[src/rtl/wishbone_rr_arbiter_pkg.sv]
// rtl/wishbone_rr_arbiter_pkg.sv - shared types and round-robin search for the wishbone arbiter
package Wishbone_Arb_Pkg;

  typedef enum logic [1:0] {
    IDLE  = 2'd0,
    OWNED = 2'd1,
    ABORT = 2'd2
  } arb_state_e;

  localparam int DEFAULT_TIMEOUT = 255;
  localparam int MAX_MASTERS     = 8;

  // First requester strictly after last_owner, wrapping modulo n; one-hot result.
  function automatic logic [MAX_MASTERS-1:0] rr_pick(input logic [MAX_MASTERS-1:0] req,
                                                     input logic [2:0] last_owner,
                                                     input int n);
    logic [MAX_MASTERS-1:0] pick;
    logic [2:0]             idx;
    logic                   found;
    pick  = '0;
    found = 1'b0;
    for (int k = 1; k <= MAX_MASTERS; k++) begin
      idx = 3'((int'(last_owner) + k) % n);
      if (k <= n && !found && req[idx]) begin
        pick[idx] = 1'b1;
        found     = 1'b1;
      end
    end
    return pick;
  endfunction

endpackage

[src/rtl/wishbone_rr_arbiter_picker.sv]
// rtl/wishbone_rr_arbiter_picker.sv - combinational round-robin requester search
module wb_rr_picker
  import Wishbone_Arb_Pkg::*;
#(
  parameter int NUM_MASTERS = 2
) (
  input  logic [NUM_MASTERS-1:0] req,
  input  logic [2:0]             last_owner,
  output logic [NUM_MASTERS-1:0] gnt
);

  logic [MAX_MASTERS-1:0] req_ext;
  logic [MAX_MASTERS-1:0] pick;
  logic                   unused_pick;

  always_comb begin
    req_ext                  = '0;
    req_ext[NUM_MASTERS-1:0] = req;
  end

  assign pick        = rr_pick(req_ext, last_owner, NUM_MASTERS);
  assign gnt         = pick[NUM_MASTERS-1:0];
  assign unused_pick = ^pick;

endmodule

[src/rtl/wishbone_rr_arbiter.sv]
// rtl/wishbone_rr_arbiter.sv - per-cycle round-robin wishbone arbiter with stall watchdog
module wishbone_rr_arbiter
  import Wishbone_Arb_Pkg::*;
#(
  parameter int NUM_MASTERS    = 2,
  parameter int PORT_SIZE      = 8,
  parameter int TIMEOUT_CYCLES = DEFAULT_TIMEOUT
) (
  input  logic                           wb_clk_i,
  input  logic                           wb_rst_i,
  input  logic [NUM_MASTERS-1:0]         m_cyc_i,
  input  logic [NUM_MASTERS-1:0]         m_stb_i,
  input  logic [NUM_MASTERS-1:0]         m_we_i,
  input  logic [NUM_MASTERS*PORT_SIZE-1:0] m_adr_i,
  input  logic [NUM_MASTERS*PORT_SIZE-1:0] m_dat_i,
  output logic [PORT_SIZE-1:0]           m_dat_o,
  output logic [NUM_MASTERS-1:0]         m_ack_o,
  output logic [NUM_MASTERS-1:0]         m_err_o,
  output logic                           wb_cyc_o,
  output logic                           wb_stb_o,
  output logic                           wb_we_o,
  output logic [PORT_SIZE-1:0]           wb_adr_o,
  output logic [PORT_SIZE-1:0]           wb_dat_o,
  input  logic [PORT_SIZE-1:0]           wb_dat_i,
  input  logic                           wb_ack_i,
  output logic [NUM_MASTERS-1:0]         grant_o,
  output logic                           timeout_o
);

  localparam logic [15:0] STALL_LAST = 16'(TIMEOUT_CYCLES - 1);

  arb_state_e             state, state_d;
  logic [NUM_MASTERS-1:0] grant, grant_d, pick;
  logic [2:0]             last_owner, last_owner_d, owner_idx;
  logic [15:0]            stall_cnt, stall_cnt_d;
  logic                   timeout_q, timeout_d;
  logic                   owned, owner_cyc, owner_stb, owner_we, stall, fire;
  logic [PORT_SIZE-1:0]   owner_adr, owner_dat;

  wb_rr_picker #(.NUM_MASTERS(NUM_MASTERS)) u_picker (
    .req        (m_cyc_i),
    .last_owner (last_owner),
    .gnt        (pick)
  );

  // One-hot grant makes the owner mux a plain AND-OR.
  always_comb begin
    owner_adr = '0;
    owner_dat = '0;
    owner_idx = '0;
    for (int i = 0; i < NUM_MASTERS; i++) begin
      if (grant[i]) begin
        owner_adr = owner_adr | m_adr_i[i*PORT_SIZE +: PORT_SIZE];
        owner_dat = owner_dat | m_dat_i[i*PORT_SIZE +: PORT_SIZE];
        owner_idx = 3'(i);
      end
    end
  end

  assign owner_cyc = |(m_cyc_i & grant);
  assign owner_stb = |(m_stb_i & grant);
  assign owner_we  = |(m_we_i & grant);
  assign owned     = (state == OWNED);
  assign stall     = wb_stb_o & ~wb_ack_i;
  assign fire      = (TIMEOUT_CYCLES > 0) && owned && owner_cyc && stall && (stall_cnt == STALL_LAST);

  always_ff @(posedge wb_clk_i) begin
    if (wb_rst_i) begin
      state      <= IDLE;
      grant      <= '0;
      last_owner <= 3'(NUM_MASTERS - 1);
      stall_cnt  <= '0;
      timeout_q  <= 1'b0;
    end else begin
      state      <= state_d;
      grant      <= grant_d;
      last_owner <= last_owner_d;
      stall_cnt  <= stall_cnt_d;
      timeout_q  <= timeout_d;
    end
  end

  always_comb begin
    state_d      = state;
    grant_d      = grant;
    last_owner_d = last_owner;
    stall_cnt_d  = '0;
    timeout_d    = 1'b0;
    case (state)
      IDLE: begin
        if (|m_cyc_i) begin
          grant_d = pick;
          state_d = OWNED;
        end
      end
      OWNED: begin
        if (!owner_cyc) begin
          last_owner_d = owner_idx;
          grant_d      = '0;
          state_d      = IDLE;
        end else if (fire) begin
          state_d   = ABORT;
          timeout_d = 1'b1;
        end else if (stall) begin
          stall_cnt_d = (stall_cnt == 16'hFFFF) ? stall_cnt : stall_cnt + 16'd1;
        end
      end
      ABORT: begin
        if (!owner_cyc) begin
          last_owner_d = owner_idx;
          grant_d      = '0;
          state_d      = IDLE;
        end
      end
      default: begin
        grant_d = '0;
        state_d = IDLE;
      end
    endcase
  end

  assign wb_cyc_o  = owned & owner_cyc;
  assign wb_stb_o  = owned & owner_stb;
  assign wb_we_o   = owned & owner_we;
  assign wb_adr_o  = owned ? owner_adr : '0;
  assign wb_dat_o  = owned ? owner_dat : '0;
  assign m_dat_o   = wb_dat_i;
  assign m_ack_o   = grant & {NUM_MASTERS{wb_ack_i & owned}};
  assign m_err_o   = grant & {NUM_MASTERS{timeout_q}};
  assign grant_o   = grant;
  assign timeout_o = timeout_q;

endmodule

[config.mk]
export PLATFORM = ihp-sg13g2
export DESIGN_NAME = wishbone_rr_arbiter
export DESIGN_NICKNAME = d
export VERILOG_FILES = /design/src/rtl/wishbone_rr_arbiter_pkg.sv /design/src/rtl/wishbone_rr_arbiter_picker.sv /design/src/rtl/wishbone_rr_arbiter.sv
export SDC_FILE = /design/constraint.sdc
export NUM_CORES = 1
export LEC_CHECK = 0
export BUFFER_PORTS_ARGS = -buffer_cell sg13g2_buf_1
export CORE_AREA = 18 18 110 104
export CTS_BUF_LIST = sg13g2_buf_4
export CTS_CLUSTER_DIAMETER = 120
export DETAILED_ROUTE_END_ITERATION = 12
export DIE_AREA = 0 0 128 122
export PLACE_DENSITY = 0.6
export SYNTH_ARGS = -nofsm -noshare
export SYNTH_HDL_FRONTEND = slang
export SYNTH_SLANG_ARGS = --single-unit
[constraint.sdc]
create_clock -name wb_clk_i -period 1.1 [get_ports wb_clk_i]
set_input_delay 0.165 -clock wb_clk_i [delete_from_list [all_inputs] [get_ports wb_clk_i]]
set_output_delay 0.165 -clock wb_clk_i [all_outputs]
set_load 0.05 [all_outputs]
[ihp-sg13g2_excerpts/config.mk]
# Excerpt of ihp-sg13g2/config.mk
# A value set with ?= is a default, which the design's own settings replace.
export DONT_USE_CELLS += \
sg13g2_lgcp_1 \
sg13g2_sighold \
sg13g2_slgcp_1 \
sg13g2_dfrbp_2
export IO_PLACER_V ?= Metal2
export IO_PLACER_H ?= Metal3
export CORE_MARGIN ?= 17.5
export PLACE_DENSITY ?= 0.65
export MIN_ROUTING_LAYER    ?= Metal2
export MAX_ROUTING_LAYER    ?= Metal5
[ihp-sg13g2_excerpts/tech.lef]
# Excerpt of ihp-sg13g2/lef/sg13g2_tech.lef
LAYER Metal1
  TYPE ROUTING ;
  DIRECTION HORIZONTAL ;
  PITCH 0.42 ;
  WIDTH 0.16 ;
END Metal1
LAYER Metal2
  TYPE ROUTING ;
  DIRECTION VERTICAL ;
  PITCH 0.48 ;
  WIDTH 0.20 ;
END Metal2
LAYER Metal3
  TYPE ROUTING ;
  DIRECTION HORIZONTAL ;
  PITCH 0.42 ;
  WIDTH 0.20 ;
END Metal3
LAYER Metal4
  TYPE ROUTING ;
  DIRECTION VERTICAL ;
  PITCH 0.48 ;
  WIDTH 0.20 ;
END Metal4
LAYER Metal5
  TYPE ROUTING ;
  DIRECTION HORIZONTAL ;
  PITCH 0.42 ;
  WIDTH 0.20 ;
END Metal5
# Excerpt of ihp-sg13g2/lef/sg13g2_stdcell.lef
SITE CoreSite
  CLASS CORE ;
  SIZE 0.48 BY 3.78 ;
END CoreSite
[ihp-sg13g2_excerpts/setRC.tcl]
# Excerpt of ihp-sg13g2/setRC.tcl
# Resistance in kohm and capacitance in pF, per um of wire. Final timing uses extracted values instead.
set_layer_rc -layer Metal2 -resistance 2.53519E-03 -capacitance 1.69121E-04
set_layer_rc -layer Metal3 -resistance 1.54329E-03 -capacitance 1.82832E-04
set_layer_rc -layer Metal4 -resistance 6.31424E-04 -capacitance 1.66454E-04
set_layer_rc -layer Metal5 -resistance 6.84051E-04 -capacitance 8.57431E-05
set_wire_rc -signal -resistance 2.07259E-03 -capacitance 1.73072E-04
set_wire_rc -clock -resistance 2.48603E-03 -capacitance 1.44812E-04
[ihp-sg13g2_excerpts/cells.lib]
/* An excerpt, not the whole library; the values are those that the flow read. Cells: for some kinds
   of gate, the type with the most instances after synthesis of the first run. It also covers part
   of the worst setup path after layout of the first run. Some of that path's arcs have their delay
   table, with only the index points near the path's slews and loads. Everything else is left out.
   */
/* ihp-sg13g2/lib/sg13g2_stdcell_typ_1p20V_25C.lib */
library (sg13g2_stdcell_typ_1p20V_25C) {
  delay_model : table_lookup;
  capacitive_load_unit (1,pf);
  leakage_power_unit : "1pW";
  time_unit : "1ns";
  voltage_unit : "1V";
  nom_temperature : 25;
  nom_voltage : 1.2;
  operating_conditions (sg13g2_stdcell_typ_1p20V_25C) {
    process : 1;
    temperature : 25;
    voltage : 1.2;
  }
  lu_table_template (TIMING_DELAY_7x7ds1) {
    variable_1 : input_net_transition;
    variable_2 : total_output_net_capacitance;
  }
  cell (sg13g2_a21oi_1) {
    area : 9.072;
    pin (Y) {
      direction : "output";
      function : "!((A1*A2)+B1)";
      timing () {
        related_pin : "A2";
        timing_sense : negative_unate;
        timing_type : combinational;
        cell_fall (TIMING_DELAY_7x7ds1) {
          index_1 ("0.0186, 0.0966");
          index_2 ("0.001, 0.0234, 0.039");
          values ( \
            "0.0437264, 0.138243, 0.202253", \
            "0.0725252, 0.175583, 0.240124" \
          );
        }
      }
    }
    pin (A1) {
      direction : "input";
      capacitance : 0.00301392;
      rise_capacitance : 0.00298592;
      fall_capacitance : 0.00304192;
    }
    pin (A2) {
      direction : "input";
      capacitance : 0.00304949;
      rise_capacitance : 0.00309582;
      fall_capacitance : 0.00300316;
    }
    pin (B1) {
      direction : "input";
      capacitance : 0.00287829;
      rise_capacitance : 0.0029488;
      fall_capacitance : 0.00280779;
    }
  }
  cell (sg13g2_a22oi_1) {
    area : 10.8486;
    cell_leakage_power : 138.865;
    pin (Y) {
      direction : "output";
      function : "!((A1*A2)+(B1*B2))";
    }
    pin (A1) {
      direction : "input";
      capacitance : 0.00310361;
      rise_capacitance : 0.00308057;
      fall_capacitance : 0.00312665;
    }
    pin (A2) {
      direction : "input";
      capacitance : 0.00309569;
      rise_capacitance : 0.00314706;
      fall_capacitance : 0.00304433;
    }
    pin (B1) {
      direction : "input";
      capacitance : 0.00303787;
      rise_capacitance : 0.00317505;
      fall_capacitance : 0.0029007;
    }
    pin (B2) {
      direction : "input";
      capacitance : 0.00301539;
      rise_capacitance : 0.00307879;
      fall_capacitance : 0.002952;
    }
  }
  cell (sg13g2_buf_1) {
    area : 7.2576;
    cell_leakage_power : 110.317;
    pin (X) {
      direction : "output";
      function : "A";
    }
    pin (A) {
      direction : "input";
      capacitance : 0.00226339;
      rise_capacitance : 0.00229273;
      fall_capacitance : 0.00223405;
    }
  }
  cell (sg13g2_dfrbpq_1) {
    area : 48.9888;
    cell_leakage_power : 510.516;
    pin (Q) {
      direction : "output";
      function : "IQ";
      timing () {
        related_pin : "CLK";
        timing_sense : non_unate;
        timing_type : rising_edge;
        cell_rise (TIMING_DELAY_7x7ds1) {
          index_1 ("0.0186, 0.0966");
          index_2 ("0.001, 0.0234");
          values ( \
            "0.156312, 0.221556", \
            "0.193883, 0.259702" \
          );
        }
      }
    }
    pin (CLK) {
      direction : "input";
      capacitance : 0.00276968;
      rise_capacitance : 0.00296935;
      fall_capacitance : 0.00253673;
    }
    pin (D) {
      direction : "input";
      capacitance : 0.00141962;
      rise_capacitance : 0.00140953;
      fall_capacitance : 0.00142972;
    }
    pin (RESET_B) {
      direction : "input";
      capacitance : 0.00508666;
      rise_capacitance : 0.00509659;
      fall_capacitance : 0.00507838;
    }
    ff (IQ,IQN) {
      clear : "RESET_B'";
      clocked_on : "CLK";
      next_state : "D";
    }
  }
  cell (sg13g2_nor2_1) {
    area : 7.2576;
    cell_leakage_power : 82.9235;
    pin (Y) {
      direction : "output";
      function : "!(A+B)";
    }
    pin (A) {
      direction : "input";
      capacitance : 0.00304068;
      rise_capacitance : 0.00301218;
      fall_capacitance : 0.00306918;
    }
    pin (B) {
      direction : "input";
      capacitance : 0.00291906;
      rise_capacitance : 0.00299277;
      fall_capacitance : 0.00284534;
    }
  }
  cell (sg13g2_nor3_2) {
    area : 16.3296;
    pin (Y) {
      direction : "output";
      function : "!(A+B+C)";
      timing () {
        related_pin : "C";
        timing_sense : negative_unate;
        timing_type : combinational;
        cell_rise (TIMING_DELAY_7x7ds1) {
          index_1 ("0.0186, 0.0966");
          index_2 ("0.001, 0.0468");
          values ( \
            "0.0462979, 0.253526", \
            "0.0695274, 0.282839" \
          );
        }
      }
    }
    pin (A) {
      direction : "input";
      capacitance : 0.00575969;
      rise_capacitance : 0.00569391;
      fall_capacitance : 0.00582547;
    }
    pin (B) {
      direction : "input";
      capacitance : 0.0057518;
      rise_capacitance : 0.00575015;
      fall_capacitance : 0.00575344;
    }
    pin (C) {
      direction : "input";
      capacitance : 0.00557185;
      rise_capacitance : 0.00574315;
      fall_capacitance : 0.00540054;
    }
  }
  cell (sg13g2_or3_1) {
    area : 12.7008;
    pin (X) {
      direction : "output";
      function : "(A+B+C)";
      timing () {
        related_pin : "C";
        timing_sense : positive_unate;
        timing_type : combinational;
        cell_fall (TIMING_DELAY_7x7ds1) {
          index_1 ("0.0186, 0.0966, 0.174");
          index_2 ("0.001, 0.0234, 0.039");
          values ( \
            "0.11264, 0.18736, 0.225768", \
            "0.141305, 0.216676, 0.254781", \
            "0.164365, 0.241043, 0.27962" \
          );
        }
      }
    }
    pin (A) {
      direction : "input";
      capacitance : 0.00259423;
      rise_capacitance : 0.00260481;
      fall_capacitance : 0.00258366;
    }
    pin (B) {
      direction : "input";
      capacitance : 0.00252763;
      rise_capacitance : 0.00256438;
      fall_capacitance : 0.00249088;
    }
    pin (C) {
      direction : "input";
      capacitance : 0.00240308;
      rise_capacitance : 0.00249939;
      fall_capacitance : 0.00230678;
    }
  }
}
* The excerpt's cells in the synthesized netlist of the first run *
instances and area
  cell                           count  area (um2)
  nor2_1                         39     283.0
  dfrbpq_1                       22     1077.8
  a22oi_1                        19     206.1
  buf_1                          14     101.6
  a21oi_1                        6      54.4
  or3_1                          1      12.7
  types not in the excerpt (23)  88     840.1
  all cells                      189    2575.7

* Slew, load and delay along the final worst setup path of the first run *
With extracted wires. A load is pins plus wire; the timer also models wire resistance, so a delay can differ from the table's value at that load.

start of the path
  kind = reg2reg
  clock arrival at the launching flip-flop = 0.1850 ns

arc by arc
  cell      timing arc  edges         wire delay to the input (ns)  input slew (ns)  fanout  load capacitance (pF)  arc delay (ns)
  dfrbpq_1  CLK -> Q    rise -> rise  0.0000                        0.0403           2       0.0084                 0.1885
  nand3_1   B -> Y      rise -> fall  0.0001                        0.0442           3       0.0136                 0.1395
  buf_1     A -> X      fall -> fall  0.0002                        0.1335           2       0.0111                 0.1208
  or3_1     C -> X      fall -> fall  0.0001                        0.0456           3       0.0196                 0.1846
  buf_1     A -> X      fall -> fall  0.0002                        0.0864           4       0.0174                 0.1225
  nor2_1    B -> Y      fall -> rise  0.0001                        0.0630           1       0.0072                 0.0870
  a21oi_1   A2 -> Y     rise -> fall  0.0001                        0.0849           1       0.0060                 0.0908
  nor3_2    C -> Y      fall -> rise  0.0000                        0.0652           1       0.0048                 0.0777

at the end point
  arrival time = 1.1972 ns
  data required time = 1.1656 ns
  setup slack = -0.0317 ns

==> impl_metrics.toml, run 1 <==
[worst_setup_path]
arrival_ps = 1200
crit_type = "flip-flop to flip-flop"
end_kind = "flip-flop"
start_kind = "flip-flop"
crit_fanout = 4
crit_required_ps = 1170

[floorplanning]
dieArea_um2 = 15600
core.rowCount = 22
die_y_um = 122
dieWidth_um = 128
io_pins = 83
start_util_pct = 33.8
core_um2 = 7620
num_tap_cells = 0

[grt]
grt_max_degree = 9
grt_pass1_wl_um = 9850
grt_pass1_vias = 1640
antenna_found_initial = 0
grt_use_total_pct = 5.61
grt_overflow = 0

[cts]
clkSinkCount = 22
cts_max_level = 2
clockRootBuffer = "buf_4"
tritoncts = "built"
clkTransAtPathRegs_ps = 50
ctsHoldBuffers = 0
cts_buffers = 5
clk_latency_ps = 190
cts_max_path_buffers = 2

[synth]
ys_types = 29
yosys_warnings = 1
yosys-top-cells-area = "dfrbpq_1 (42%), nor2_1 (11%), a22oi_1 (8.0%), nor3_1 (4.9%), buf_1 (3.9%)"
synth.most_common_cell = "nor2_1"
netlist_top_cells_count = "nor2_1 (39), dfrbpq_1 (22), a22oi_1 (19)"
synth_top_area_share_pct = 41.8
seq_area_frac_synth_pct = 41.8
synth_seq_cells = 22
synthFlopType = "dfrbpq_1"
syn_avg_cell_area_um2 = 13.6
syn_inst = 189
synth_area_um2 = 2580
synth_largest_area_cell = "dfrbpq_1"

[power]
sequentialPowerShare_pct = 62.2
combPwrFrac_pct = 17.7
power.internal_mw = 1.41
p_total_mw = 1.77
p_sw_uw = 359
ir_worst_vdd_v = 0.00270
power.leakage_nw = 244
clkPwrFrac_pct = 20.2
powerDensity_nw_per_um2 = 428
p_sw_share_pct = 20.2

[drt]
antenna_left = 0
firstDrtPassIters = 4
wire_per_inst_um = 21.8
vias = 1643
drc_errors = 0
drt_wl_total_um = 6720
drtIter0Drc = 61
drt-vias-per-instance = 5.33

[finish]
fin_nets = 356
final_area_um2 = 4150
antenna_cells = 0
instances_no_fill = 308
final_util_pct = 54.4
drive_above_1_share_pct = 30.5
syn_to_final_growth_pct = 60.9

[sta]
finalCritPeriodShare_pct = 103
fin_crit_ps = 1130
fmax_ghz = 0.884
fanout_violations = 0
report.final.slew_viol_count = 0
hold_viol = 0
setup_violations = 1
worst_clock_skew_ps = 6.43
rsz0062_at_grt = "true"
holdWs_ps = 230
tightest_slew_ps = 234
fin_ws_ps = -31.7
slew_headroom_pct = 90.7

[placed_design]
post-dp-hpwl_um = 5390
io_buffers = 66
gp_congestion = 0.469
postPlaceCellArea_um2 = 3740
placed_cells = 292

[outcome]
violations = "negative setup slack"
outcome = "complete, but fails checks"

[worst_hold_path]
hold_class = "input port to flip-flop"

[flow_run]
cap_violations = 0
worst max-delay path, stage by stage, from the launching register on:
cell and delay (ps):
dfrbpq_1 190, nand3_1 140, buf_1 120, or3_1 180
buf_1 120, nor2_1 90, a21oi_1 90, nor3_2 80
state kept, by name, summed over array words and instances (netlist names):
signal      cells
grant_o         2
timeout_o       1
stall_cnt      16
last_owner      1
state           2
placed cells by master, fill, tap and decap left out:
cell type / n
buf_1: 66
nor2_2: 33
buf_8: 28
tiehi: 22
a22oi_1: 19
dfrbpq_1: 17
inv_1: 14
o21ai_1: 11
nor3_1: 10
buf_4: 10
nand2_1: 9
nor2_1: 7
a21oi_1: 6
buf_2: 6
nand3_1: 5
dfrbpq_2: 5
nor2b_1: 4
nor3_2: 4
xnor2_1: 4
nand2b_1: 4
nand4_1: 3
and2_1: 2
and3_1: 2
nor4_1: 2
or2_1: 2
nand2_2: 2
mux2_1: 2
nand2b_2: 1
nor2b_2: 1
or4_1: 1
or4_2: 1
or3_1: 1
or3_2: 1
a221oi_1: 1
mux2_2: 1
nor4_2: 1
worst paths after layout:
path	slack, ps	cells after the start	startpoint	to
worst min-delay path	230	4	m_cyc_i[0]	grant_o[0]
worst max register to register	-30	7	stall_cnt[4]	stall_cnt[11]
worst max-delay path	-30	7	stall_cnt[4]	stall_cnt[11]
worst min register to register	310	2	stall_cnt[2]	stall_cnt[2]
cell type report:
type	instances	area [µm²]
Inverter	11	59.9
Clock inverter	3	16.3
Multi-Input combinational cell	140	1480
Sequential cell	22	1090
Tie cell	22	160
Clock buffer	5	72.6
Timing Repair Buffer	105	1270
Fill cell	454	3480
layer usage:
metal	share of wire, %	GRT usage [%]	wire (µm)
Metal2	48	12.2	3220
Metal3	51	10.4	3440
Metal4	0.97	0.0626	65
Metal5	0	0	0
kinds of logic (layout without fill, tap and decap cells):
logic type | after synthesis | after routing | synth area share, %
simple gates | 96 | 96 | 32.1
compound gates | 37 | 37 | 14.6
buf+inv | 26 | 124 | 6.83
other cells | 1 | 22 | 0.282
xor+xnor | 4 | 4 | 2.25
mux | 3 | 3 | 2.18
flops | 22 | 22 | 41.8
power by group through the flow:
stage | sequential (mW) | clock, mW | combinational (mW)
detailed placement | 1.11 | 0 | 0.265
finish | 1.10 | 0.358 | 0.313
floorplan | 1.12 | 0 | 0.162
global route | 1.10 | 0.410 | 0.334
CTS | 1.10 | 0.369 | 0.276
global placement | 1.11 | 0 | 0.262
metrics by stage:
| step | setup WS, ps | setup TNS (ps) |
|---|---|---|
| after global placement | 34.4 | 0 |
| after global routing | -102 | -609 |
| after CTS | -7.24 | -15.7 |
| final | -31.7 | -31.7 |
| after detailed placement | 13.9 | 0 |
| after floorplan | -93.5 | -419 |
repair_timing:
action	CTS	global route
setup buffers	0	9
pin swaps	0	23
setup endpoints to repair	20	41
resized for setup	11	44
(Power assumes the default switching activity.)
==> run 2, diff against run 1 <==
--- a/config.mk
+++ b/config.mk
@@ -11,7 +11,7 @@
 export CTS_CLUSTER_DIAMETER = 120
 export DETAILED_ROUTE_END_ITERATION = 12
 export DIE_AREA = 0 0 128 122
-export PLACE_DENSITY = 0.6
+export PLACE_DENSITY = 0.58
 export SYNTH_ARGS = -nofsm -noshare
 export SYNTH_HDL_FRONTEND = slang
 export SYNTH_SLANG_ARGS = --single-unit
==> constraint.sdc (replaced) <==
create_clock -name wb_clk_i -period 1.2 [get_ports wb_clk_i]
set_input_delay 0.18 -clock wb_clk_i [delete_from_list [all_inputs] [get_ports wb_clk_i]]
set_output_delay 0.18 -clock wb_clk_i [all_outputs]
set_load 0.05 [all_outputs]
==> impl_metrics.toml, run 2 (synthesis results as in run 1) <==
[grt]
metal4_usage_pct = 0.0939
grt_pass1_wl_um = 9500
grt_max_degree = 9
grt_overflow = 0
use_metal2_pct = 12.1
antenna_found_initial = 0
grt_use_total_pct = 5.45
gr-max-usage-layer = "Metal2"
grt_pass1_vias = 1582
grt_use_metal3_pct = 9.82

[power]
power.internal_mw = 1.25
p_sw_share_pct = 19.7
combPwrFrac_pct = 14.5
ir_worst_vdd_v = 0.00448
p_sw_uw = 308
power.leakage_nw = 262
sequentialPowerShare_pct = 64.8
powerDensity_nw_per_um2 = 430
p_total_mw = 1.56
clkPwrFrac_pct = 20.7

[cts]
cts_buffers = 5
ctsHoldBuffers = 0
cts_max_level = 2
tritoncts = "built"
clkTransAtPathRegs_ps = 50
clkSinkCount = 22
clockRootBuffer = "buf_4"
clk_latency_ps = 190
cts_max_path_buffers = 2

[drt]
metal2_length_um = 2850
firstDrtPassIters = 4
drc_errors = 0
drtIter0Drc = 45
drt-vias-per-instance = 5.33
drt_wl_total_um = 6140
metal3_length_um = 3210
wire_per_inst_um = 20.9
vias = 1561
wl_metal4_um = 73
antenna_left = 0

[worst_setup_path]
crit_fanout = 5
crit_required_ps = 1260
regToRegSetupSlack_ps = 80
crit_type = "flip-flop to flip-flop"
start_kind = "flip-flop"
arrival_ps = 1180
r2r_end = "stall_cnt[14]"
end_kind = "flip-flop"
rr_worst_depth = 7
reg2reg_from = "stall_cnt[4]"

[worst_hold_path]
min_to = "grant_o[0]"
hold_class = "input port to flip-flop"
min_from = "m_cyc_i[0]"
hold_depth = 3

[floorplanning]
num_tap_cells = 0
die_y_um = 122
core_um2 = 7620
core.rowCount = 22
dieWidth_um = 128
dieArea_um2 = 15600
start_util_pct = 33.8
io_pins = 83

[finish]
fin_nets = 341
largest_reg_flops = 16
final_util_pct = 47.6
layout.cells.most_common_list = "buf_1 (65), nor2_1 (31), tiehi (22)"
syn_to_final_growth_pct = 40.9
antenna_cells = 0
drive_above_1_share_pct = 15.7
layout_commonest_cell = "buf_1"
top_register = "stall_cnt"

[sta]
fin_ws_ps = 82.5
hold_viol = 0
fin_crit_ps = 1120
fmax_ghz = 0.895
finalCritPeriodShare_pct = 93.1
slew_headroom_pct = 90.2
report.final.slew_viol_count = 0
tightest_slew_ps = 245
worst_clock_skew_ps = 7.03
fanout_violations = 0
setup_violations = 0
rsz0062_at_grt = "false"

[placed_design]
io_buffers = 66
gp_congestion = 0.457
post-dp-hpwl_um = 5170
place_ws_ps = -9.04

[flow_run]
cap_violations = 0

[outcome]
outcome = "complete, no violations"
## run 2: worst max-delay path by stage
stage | startpoint | to
finish | stall_cnt[4] | stall_cnt[14]
CTS | state[0] | wb_dat_o[7]
floorplan | state[1] | wb_cyc_o
global route | state[0] | wb_dat_o[7]
global placement | m_cyc_i[0] | stall_cnt[7]
detailed placement | m_cyc_i[0] | stall_cnt[6]
## run 2: stage by stage
stage / instance area [µm²] / TNS [ps] / instances / hold slack (ps)
2_1_floorplan: 2760 / -12.0 / 210 / 275
3_3_place_gp: 3480 / 0 / 282 / 293
3_5_place_dp: 3480 / -9.04 / 282 / 299
4_1_cts: 3600 / 0 / 290 / 192
5_1_grt: 3630 / 0 / 293 / 207
6_report: 3630 / 0 / 293 / 202
## run 2: final cells by class
cell class / instances / area, µm²
clock buffer: 5 / 72.6
timing repair buffer: 90 / 894
fill: 486 / 3990
inverter: 11 / 59.9
sequential: 22 / 1080
multi-input combinational: 140 / 1340
tie: 22 / 160
clock inverter: 3 / 16.3
## run 2: what timing repair did
item                       4_1_cts  5_1_grt
setup endpoints to repair       13       27
setup buffers                    0        3
resized for setup               13        3
pin swaps                        0        4
## run 2: critical path, stage by stage, from the launching register on
cell and delay, ps:
dfrbpq_1 210, nand3_1 180, nor2_1 110, nand4_1 120, buf_1 130, nand2_2 70
buf_1 120, a221oi_1 50
## run 2: power groups by stage
stage                     Combinational [mW]  Sequential (mW)  Clock (mW)
after CTS                              0.223             1.01       0.336
after detailed placement               0.217             1.02           0
after global placement                 0.216             1.02           0
after global routing                   0.245             1.01       0.364
final                                  0.227             1.01       0.323
after floorplan                        0.148             1.03           0
## run 2: metal layers
layer   up-vias  part of all wire, %
Metal5        -                    0
Metal4        0                  1.2
Metal3       18                   52
Metal2      694                   46
Metal1      849                    -
